`config.mk`:
```
export PLATFORM = asap7
export DESIGN_NAME = lane_reorder_collector
export DESIGN_NICKNAME = d
export VERILOG_FILES = /design/src/rtl/lane_reorder_collector.sv
export SDC_FILE = /design/constraint.sdc
export NUM_CORES = 1
export LEC_CHECK = 0
export ABC_AREA = 1
export BUFFER_PORTS_ARGS = -buffer_cell BUFx2_ASAP7_75t_R
export CAP_MARGIN = 20
export CORE_MARGIN = 3
export CORE_UTILIZATION = 55
export CORNER = WC
export DETAILED_ROUTE_END_ITERATION = 8
export GPL_TIMING_DRIVEN = 0
export PLACE_DENSITY = 0.82
export SYNTH_ARGS = -nofsm -noshare
export SYNTH_HDL_FRONTEND = slang
export SYNTH_SLANG_ARGS = --single-unit
```
`constraint.sdc`:
```
# times in ps, capacitances in fF
create_clock -name clk -period 760 [get_ports clk]
set_clock_uncertainty 20 [all_clocks]
set_input_delay 152 -clock clk [delete_from_list [all_inputs] [get_ports clk]]
set_output_delay 152 -clock clk [all_outputs]
set_load 0.5 [all_outputs]
```
`src/rtl/lane_reorder_collector.sv`:
```
`default_nettype none
// ============================================================================
//  Module      : lane_reorder_collector
//  Description : Collects result blocks from NUM_LANES parallel processing
//                lanes, each tagged with a sequence ID. Each lane has one
//                holding slot. Blocks are released in strict sequence order
//                through a registered valid/ready output stage. The module
//                also flags ordering/deadlock conditions and stall timeouts.
//  Revision    : 1.0 - initial release
// ============================================================================
module lane_reorder_collector #(
    parameter int BLOCK_WIDTH       = 32,
    parameter int NUM_LANES         = 4,
    parameter int SEQUENCE_ID_WIDTH = 8,
    parameter int TIMEOUT_CYCLES    = 1024
) (
    input  logic                         clk,
    input  logic                         rst_n,
    input  logic [BLOCK_WIDTH-1:0]       lane_data   [NUM_LANES],
    input  logic [SEQUENCE_ID_WIDTH-1:0] lane_seq_id [NUM_LANES],
    input  logic [NUM_LANES-1:0]         lane_valid,
    output logic [NUM_LANES-1:0]         lane_ready,
    output logic [BLOCK_WIDTH-1:0]       data_out,
    output logic [SEQUENCE_ID_WIDTH-1:0] data_out_seq_id,
    output logic                         data_out_valid,
    input  logic                         data_out_ready,
    output logic [SEQUENCE_ID_WIDTH-1:0] expected_seq,
    output logic                         order_err,
    output logic                         timeout_err,
    input  logic                         clear_err
);

    localparam int c_IDX_W = (NUM_LANES > 1) ? $clog2(NUM_LANES) : 1;
    localparam int c_CNT_W = $clog2(TIMEOUT_CYCLES + 1);
    localparam logic [c_CNT_W-1:0] c_TIMEOUT = c_CNT_W'(TIMEOUT_CYCLES);

    // Per-lane holding slots
    logic [NUM_LANES-1:0]         r_hold_valid;
    logic [BLOCK_WIDTH-1:0]       r_hold_data [NUM_LANES];
    logic [SEQUENCE_ID_WIDTH-1:0] r_hold_seq  [NUM_LANES];

    // Output stage and sequencing state
    logic [BLOCK_WIDTH-1:0]       r_out_data;
    logic [SEQUENCE_ID_WIDTH-1:0] r_out_seq;
    logic                         r_out_valid;
    logic [SEQUENCE_ID_WIDTH-1:0] r_expected_seq;
    logic                         r_order_err;
    logic                         r_timeout_err;
    logic [c_CNT_W-1:0]           r_stall_cnt;

    // Combinational decision signals
    logic [NUM_LANES-1:0]         w_match;
    logic                         w_any_match;
    logic                         w_multi_match;
    logic [c_IDX_W-1:0]           w_win_idx;
    logic                         w_out_free;
    logic                         w_load;
    logic                         w_order_set;
    logic                         w_stalling;
    logic [c_CNT_W-1:0]           w_stall_inc;
    logic                         w_timeout_set;

    // A slot matches when it holds the sequence ID due for release next
    always_comb begin
        w_match = '0;
        for (int k = 0; k < NUM_LANES; k++) begin
            w_match[k] = r_hold_valid[k] && (r_hold_seq[k] == r_expected_seq);
        end
    end

    // Lowest-index matching slot wins; scanning downward leaves the lowest
    always_comb begin
        w_win_idx   = '0;
        w_any_match = 1'b0;
        for (int k = NUM_LANES - 1; k >= 0; k--) begin
            if (w_match[k]) begin
                w_win_idx   = c_IDX_W'(k);
                w_any_match = 1'b1;
            end
        end
    end

    // More than one bit set means a duplicate ID is sitting in the slots
    assign w_multi_match = |(w_match & (w_match - NUM_LANES'(1)));
    assign w_out_free    = !r_out_valid || data_out_ready;
    assign w_load        = w_any_match && w_out_free;

    // Every slot occupied with nothing releasable can never make progress
    assign w_order_set   = (&r_hold_valid && !w_any_match) || w_multi_match;

    assign w_stalling    = |r_hold_valid && !w_load;
    assign w_stall_inc   = (r_stall_cnt == c_TIMEOUT) ? c_TIMEOUT
                                                      : r_stall_cnt + c_CNT_W'(1);
    // Fires only on the transition into the saturated value
    assign w_timeout_set = w_stalling && (r_stall_cnt != c_TIMEOUT)
                                      && (w_stall_inc == c_TIMEOUT);

    // Slot capture and release; a slot being released is not refilled that edge
    always_ff @(posedge clk) begin
        if (!rst_n) begin
            r_hold_valid <= '0;
            for (int k = 0; k < NUM_LANES; k++) begin
                r_hold_data[k] <= '0;
                r_hold_seq[k]  <= '0;
            end
        end else begin
            for (int k = 0; k < NUM_LANES; k++) begin
                if (w_load && (w_win_idx == c_IDX_W'(k))) begin
                    r_hold_valid[k] <= 1'b0;
                end else if (lane_valid[k] && !r_hold_valid[k]) begin
                    r_hold_valid[k] <= 1'b1;
                    r_hold_data[k]  <= lane_data[k];
                    r_hold_seq[k]   <= lane_seq_id[k];
                end
            end
        end
    end

    // Output register: load the winner when free, hold while stalled
    always_ff @(posedge clk) begin
        if (!rst_n) begin
            r_out_data  <= '0;
            r_out_seq   <= '0;
            r_out_valid <= 1'b0;
        end else if (w_load) begin
            r_out_data  <= r_hold_data[w_win_idx];
            r_out_seq   <= r_hold_seq[w_win_idx];
            r_out_valid <= 1'b1;
        end else if (data_out_ready) begin
            r_out_valid <= 1'b0;
        end
    end

    // Next ID to release advances on every load and wraps naturally
    always_ff @(posedge clk) begin
        if (!rst_n) begin
            r_expected_seq <= '0;
        end else if (w_load) begin
            r_expected_seq <= r_expected_seq + SEQUENCE_ID_WIDTH'(1);
        end
    end

    // Sticky errors and stall counter; a new set condition beats clear_err
    always_ff @(posedge clk) begin
        if (!rst_n) begin
            r_order_err   <= 1'b0;
            r_timeout_err <= 1'b0;
            r_stall_cnt   <= '0;
        end else begin
            if (w_order_set) begin
                r_order_err <= 1'b1;
            end else if (clear_err) begin
                r_order_err <= 1'b0;
            end

            if (w_timeout_set) begin
                r_timeout_err <= 1'b1;
            end else if (clear_err) begin
                r_timeout_err <= 1'b0;
            end

            if (!w_stalling) begin
                r_stall_cnt <= '0;
            end else if (clear_err && !w_timeout_set) begin
                r_stall_cnt <= '0;
            end else begin
                r_stall_cnt <= w_stall_inc;
            end
        end
    end

    assign lane_ready      = ~r_hold_valid;
    assign data_out        = r_out_data;
    assign data_out_seq_id = r_out_seq;
    assign data_out_valid  = r_out_valid;
    assign expected_seq    = r_expected_seq;
    assign order_err       = r_order_err;
    assign timeout_err     = r_timeout_err;

endmodule
`default_nettype wire

```
==> impl_metrics.env, run 1 <==
export IMPL_status="finished, final reports clean"
export IMPL_synth_area_um2=161
export IMPL_wl_mm=4.35
export IMPL_wire_per_inst_um=2.75
export IMPL_grt_first_pass_wirelength_mm=6.29
export IMPL_tns_ps=0
export IMPL_yosys_top_cells_area="DFFHQNx1, AO22x1, AOI21x1"
export IMPL_yosysTopAreaCell="DFFHQNx1"
export IMPL_path_clk_slew_ps=24
export IMPL_grt_max_degree=14
export IMPL_via_per_inst=7.26
export IMPL_rsz0062_at_grt="no"
export IMPL_cp_end_kind="register"
export IMPL_syn_nets=1360
export IMPL_place_congestion=0.576
export IMPL_synthFlopType="DFFHQNx1"
export IMPL_worstSetupStartpointType="register"
export IMPL_cts_root_buffer="BUFx4"
export IMPL_clock_sinks=226
export IMPL_initial_utilization_pct=56.5
export IMPL_max_slew_margin_rel_pct=52.6
export IMPL_fmax_ghz=1.63
export IMPL_worstSetupPathType="register to register"
export IMPL_cp_data_arrival_time_ps=712
export IMPL_ys_warn_count=1
export IMPL_async_flop_share_pct=0
export IMPL_n_antenna_cell=0
export IMPL_die_height_um=23.1
export IMPL_postCtsHoldBufs=0
export IMPL_syn_inst=1192
export IMPL_ant_nets=0
export IMPL_tritoncts="built"
export IMPL_post_route_min_period_ps=613
export IMPL_worstMarginPinSlew_ps=152
export IMPL_r2r_setup_slack_ps=147
export IMPL_die_x_um=23.1
export IMPL_power_leakage_nw=2130
export IMPL_drc=0
export IMPL_p_per_area_mw_per_mm2=4450
export IMPL_grt_pass1_vias=10900
export IMPL_ios=223
export IMPL_ir_drop_v=0.00175
export IMPL_synth_area_per_cell_um2=0.135
export IMPL_layout_drive_gt1_share_pct=29.4
export IMPL_htree_levels=1
export IMPL_worstHoldPathCells=2
export IMPL_setup_viol=0
export IMPL_synth_seq_cells=226
export IMPL_clock_latency_ps=147
export IMPL_dieArea_um2=535
export IMPL_port_buffers=222
export IMPL_track_usage_pct=9.45
export IMPL_layout_nets=1612
export IMPL_cts_resized=0
export IMPL_drt_iter0_markers=135
export IMPL_num_vias=11500
export IMPL_core_um2=286
export IMPL_cts_buffers=28
export IMPL_dp_cells=1538
export IMPL_ys_seq_area_share_pct=40.8
export IMPL_hold_viol=0
export IMPL_dp_hpwl_mm=3.41
export IMPL_syn_to_final_growth_pct=16.3
export IMPL_cp_data_required_time_ps=860
export IMPL_drv_slew=0
export IMPL_layout_cells_non_filler=1585
export IMPL_cts_setup_buffers=0
export IMPL_r2r_cells=12
export IMPL_rows=62
export IMPL_netlist_area_leader_share_pct=40.8
export IMPL_cp_max_fo=10
export IMPL_period_share_pct=80.6
export IMPL_min_delay_path_class="input pin to register"
export IMPL_max_cap_violations=0
export IMPL_dr_pass1_iters=4
export IMPL_clk_path_buf_depth=3
export IMPL_ys_types=33
export IMPL_overflow=0
[routing by layer]
layer	routed length [µm]	GRT usage, %	vias up
M1	-	-	4450
M2	1490	19.8	6064
M3	1780	16.5	802
M4	657	5.17	195
M5	424	5.35	2
M6	0	0	0
M7	0	0	-
[power breakdown]
group          internal, mW  leakage [nW]  switching, mW
clock network         0.121           115         0.0951
registers             0.331           609         0.0217
logic                 0.107          1410          0.158
[cell usage in the layout (no fill, tap or decap)]
master,n
AND2x2,12
AND3x1,10
AND4x1,1
AND5x1,1
AO21x1,42
AO22x1,160
AOI211x1,2
AOI21x1,164
AOI221x1,2
AOI22x1,1
BUFx10,1
BUFx12f,1
BUFx2,301
BUFx3,12
BUFx4,3
BUFx4f,6
BUFx5,2
BUFx6f,7
BUFx8,26
DFFHQNx1,226
INVx1,226
INVx2,4
INVx3,2
NAND2x1,29
NAND2x2,3
NAND3x1,49
NOR2x1,56
NOR3x1,14
OA21x2,11
OAI21x1,43
OAI22x1,1
OR2x2,1
OR3x1,3
OR4x1,1
XNOR2x2,26
XOR2x2,12
[layout make-up]
| cell class | count | area, µm² |
|---|---|---|
| tap | 124 | 3.62 |
| multi-input combinational | 644 | 77.7 |
| fill | 1494 | 97.9 |
| inverter | 232 | 10.3 |
| timing repair buffer | 222 | 16.2 |
| sequential | 226 | 65.9 |
| buffer | 90 | 7.61 |
| clock buffer | 47 | 6.47 |
[worst max-delay path: stages, from the launching register on]
cell and delay [ps]:
DFFHQNx1 105, INVx1 44, OAI21x1 20, NOR2x1 21, NAND2x1 24, NOR3x1 42, INVx3 43, NAND2x1 28
OAI21x1 78, BUFx6f 65, BUFx6f 44, AOI21x1 25, AOI21x1 20
[registers in the layout, indices dropped and copies added (netlist names)]
name / count
r_hold_data: 128
expected_seq: 8
order_err: 1
data_out: 32
r_hold_seq: 32
data_out_valid: 1
timeout_err: 1
data_out_seq_id: 8
r_hold_valid: 4
r_stall_cnt: 11
[final timing paths]
path                           startpoint                        endpoint
max          r_hold_valid[0]$_SDFFE_PP0P_        data_out[1]$_SDFFE_PN0P_
min                        lane_seq_id[4]  r_hold_seq[3][4]$_SDFFCE_PN0P_
max reg2reg  r_hold_valid[0]$_SDFFE_PP0P_        data_out[1]$_SDFFE_PN0P_
min reg2reg      data_out[3]$_SDFFE_PN0P_        data_out[3]$_SDFFE_PN0P_
[cells in the mapped netlist (all sizes together), types with 14 or more instances]
master  count
INV       232
DFFHQN    226
AOI21     164
AO22      160
BUF        90
NOR2       56
NAND3      49
OAI21      43
AO21       42
NAND2      32
XNOR2      26
NOR3       14
[cell families after synthesis]
| family | after synthesis | synth area share (%) |
|---|---|---|
| flip-flops | 226 | 40.8 |
| AND/OR/NAND/NOR | 180 | 12.7 |
| buffers and inverters | 322 | 11.1 |
| XOR/XNOR | 38 | 3.78 |
| AO/OA/AOI/OAI | 426 | 31.6 |
[metrics by stage]
step	area (µm²)	worst slack (ps)	total power, mW	util (%)	hold slack (ps)
after floorplan	161	238	0.559	-	75.1
after global placement	181	160	0.626	63.4	77.3
after detailed placement	181	154	0.629	63.4	77.5
after CTS	188	147	0.837	65.7	12.0
after global routing	188	123	0.861	65.7	4.96
final	188	147	0.835	65.7	15.6
Note: power is estimated with default switching activity, not from simulation.
==> run 2, diff against run 1 <==
--- a/config.mk
+++ b/config.mk
@@ -5,15 +5,15 @@
 export SDC_FILE = /design/constraint.sdc
 export NUM_CORES = 1
 export LEC_CHECK = 0
-export ABC_AREA = 1
+export ABC_AREA = 0
 export BUFFER_PORTS_ARGS = -buffer_cell BUFx2_ASAP7_75t_R
 export CAP_MARGIN = 20
 export CORE_MARGIN = 3
-export CORE_UTILIZATION = 55
+export CORE_UTILIZATION = 51
 export CORNER = WC
 export DETAILED_ROUTE_END_ITERATION = 8
 export GPL_TIMING_DRIVEN = 0
-export PLACE_DENSITY = 0.82
+export PLACE_DENSITY = 0.8
 export SYNTH_ARGS = -nofsm -noshare
 export SYNTH_HDL_FRONTEND = slang
 export SYNTH_SLANG_ARGS = --single-unit
==> constraint.sdc (replaced) <==
# times in ps, capacitances in fF
create_clock -name clk -period 540 [get_ports clk]
set_clock_uncertainty 20 [all_clocks]
set_input_delay 108 -clock clk [delete_from_list [all_inputs] [get_ports clk]]
set_output_delay 108 -clock clk [all_outputs]
set_load 0.5 [all_outputs]
==> impl_metrics.env, run 2 <==
export IMPL_status="complete, but fails checks"
export IMPL_yosys_top_cells_area="DFFHQNx1, AO22x1, INVx1"
export IMPL_n_antenna_cell=0
export IMPL_synth_most_common_cell="DFFHQNx1"
export IMPL_initial_utilization_pct=52.3
export IMPL_seq_area_um2=65.9
export IMPL_slowest_stage="DFFHQNx1"
export IMPL_async_flop_share_pct=0
export IMPL_grt_pass1_vias=12300
export IMPL_ant_nets=0
export IMPL_netlist_area_leader_share_pct=43.9
export IMPL_grt_first_pass_wirelength_mm=7.03
export IMPL_num_vias=13400
export IMPL_worstMarginPinSlew_ps=157
export IMPL_cp_max_fo=10
export IMPL_worstSetupStartpointType="register"
export IMPL_dp_cells=1436
export IMPL_worstSetupPathType="register to register"
export IMPL_min_delay_path_class="input pin to register"
export IMPL_cp_data_required_time_ps=655
export IMPL_cp_slowest_stage_delay_ps=81
export IMPL_dr_pass1_iters=4
export IMPL_multi_input_area_um2=67.8
export IMPL_crit_family="compound AO/OA/AOI/OAI gates"
export IMPL_clock_sinks=226
export IMPL_grt_max_degree=14
export IMPL_place_congestion=0.591
export IMPL_ys_types=35
export IMPL_clock_latency_ps=147
export IMPL_synth_seq_cells=226
export IMPL_layout_drive_gt1_share_pct=53.6
export IMPL_ys_warn_count=1
export IMPL_cp_num_buf_inv=2
export IMPL_cts_root_buffer="BUFx4"
export IMPL_ir_drop_v=0.00262
export IMPL_drv_slew=0
export IMPL_path_cells="BUFx6f, XOR2x2, OR4x1, OR3x2, AO21x2, BUFx2, AO21x1, OA211x2, OA31x2"
export IMPL_overflow=0
export IMPL_ios=223
export IMPL_syn_to_final_growth_pct=38.0
export IMPL_max_slew_margin_rel_pct=50.8
export IMPL_port_buffers=222
export IMPL_dieArea_um2=536
export IMPL_final_cell_mix="BUFx2, DFFHQNx1, INVx1, AO22x1, OA211x2"
export IMPL_dp_slack_ps=-88.7
export IMPL_synth_area_per_cell_um2=0.138
export IMPL_cp_end_kind="register"
export IMPL_tritoncts="built"
export IMPL_rsz0062_at_grt="yes"
export IMPL_layout_commonest_cell="BUFx2"
export IMPL_layout_cells_non_filler=1849
export IMPL_max_cap_violations=0
export IMPL_p_per_area_mw_per_mm2=6220
export IMPL_core_um2=287
export IMPL_failed_checks="setup timing"
export IMPL_period_share_pct=111
export IMPL_die_x_um=23.1
export IMPL_layout_nets=1872
export IMPL_post_route_min_period_ps=600
export IMPL_ys_seq_area_share_pct=43.9
export IMPL_wl_mm=4.94
export IMPL_syn_inst=1090
export IMPL_synthFlopType="DFFHQNx1"
export IMPL_syn_nets=1258
export IMPL_dp_hpwl_mm=3.51
export IMPL_cts_buffers=28
export IMPL_setup_viol=61
export IMPL_drc=0
export IMPL_rows=62
export IMPL_fin_area_um2=207
export IMPL_cp_data_arrival_time_ps=715
export IMPL_top_register="r_hold_data"
export IMPL_synth_area_um2=150
export IMPL_drt_iter0_markers=270
export IMPL_synth_common_cells="DFFHQNx1, INVx1, AO22x1, BUFx2, OA211x2"
export IMPL_power_leakage_nw=2550
export IMPL_via_per_inst=7.22
export IMPL_largest_register_ffs=128
export IMPL_placed_cell_area_um2=171
export IMPL_fill_cells=1334
export IMPL_htree_levels=1
export IMPL_wire_per_inst_um=2.67
export IMPL_track_usage_pct=10.6
export IMPL_hold_viol=0
export IMPL_clk_path_buf_depth=3
export IMPL_layout_setup_ws_ps=-59.9
export IMPL_fmax_ghz=1.67
export IMPL_path_clk_slew_ps=24
export IMPL_die_height_um=23.1
export IMPL_yosysTopAreaCell="DFFHQNx1"
run 2: cell count changes in the layout (fill, tap and decap cells not counted), moves of 17 or more:
cell	delta
BUFx2	+322
AOI21x1	-158
OA211x2	+72
NOR2x1	-51
NAND3x1	-49
OAI21x1	-41
OA21x2	+33
OA31x2	+24
XNOR2x2	-20
OR4x1	+18
AND3x1	+17
XOR2x2	+17
run 2: cell type report:
type	count	area share [%]
Inverter	221	4.67
Clock inverter	3	0.106
Buffer	88	4.31
Multi-Input combinational cell	554	32.8
Sequential cell	226	31.8
Tap cell	124	1.75
Timing Repair Buffer	585	21.1
Clock buffer	48	3.48
run 2: final timing paths:
check	depth (start not counted)	slack [ps]	from	to
min	3	10	lane_valid[0]	r_hold_valid[0]$_SDFFE_PP0P_
max	9	-60	expected_seq[6]$_SDFFE_PN0P_	data_out[0]$_SDFFE_PN0P_
min reg2reg	1	72	data_out[24]$_SDFFE_PN0P_	data_out[24]$_SDFFE_PN0P_
max reg2reg	9	-60	expected_seq[6]$_SDFFE_PN0P_	data_out[0]$_SDFFE_PN0P_
run 2: kinds of logic (layout without fill, tap and decap cells):
group,after synthesis,after routing,share of synthesized area [%]
and+or+nand+nor,127,128,8.00
xor gates and xnor gates,36,36,3.86
DFF,226,226,43.9
buffers and inverters,311,945,11.2
AOI/OAI and AO/OA,390,390,33.0
run 2: timing repair:
action	in CTS	in global routing
gates resized for setup	39	9
hold endpoints to repair	162	14
endpoints found under the setup margin	59	63
hold buffers	306	16
gates cloned	8	0
pin swaps	26	15
setup buffers	30	4
run 2: worst reg2reg max path, stage delays in order, from the launching register on:
cell and delay, ps:
DFFHQNx1 81, BUFx6f 38, XOR2x2 45, OR4x1 63
OR3x2 70, AO21x2 66, BUFx2 69, AO21x1 44
OA211x2 55, OA31x2 38
run 2: per-stage QoR:
| stage | hold WS (ps) | utilization [%] | setup TNS, ps | total power [mW] |
|---|---|---|---|---|
| after global routing | 0.459 | 72.2 | -2865 | 1.32 |
| final | 10.4 | 72.2 | -2510 | 1.29 |
| after detailed placement | 68.1 | 59.6 | -3278 | 0.884 |
| after floorplan | 66.1 | - | -560 | 0.781 |
| after global placement | 69.4 | 59.6 | -3159 | 0.881 |
| after CTS | -28.2 | 71.6 | -2069 | 1.28 |
run 2: report_power, final:
part / internal, mW / switching [mW] / total (mW)
Clock: 0.195 / 0.143 / 0.338
Sequential: 0.468 / 0.0195 / 0.488
Combinational: 0.249 / 0.210 / 0.462
run 2: routing by layer:
metal  part of all wire (%)  global-route usage (%)  routed length [µm]  vias up
M3                       45                    20.8                2250     1049
M2                       33                    21.4                1630     7095
M7                        0                       0                   0        -
M4                       15                    5.20                 757      197
M5                      6.2                    4.11                 308        0
M1                        -                       -                   -     5014
M6                        0                       0                   0        0
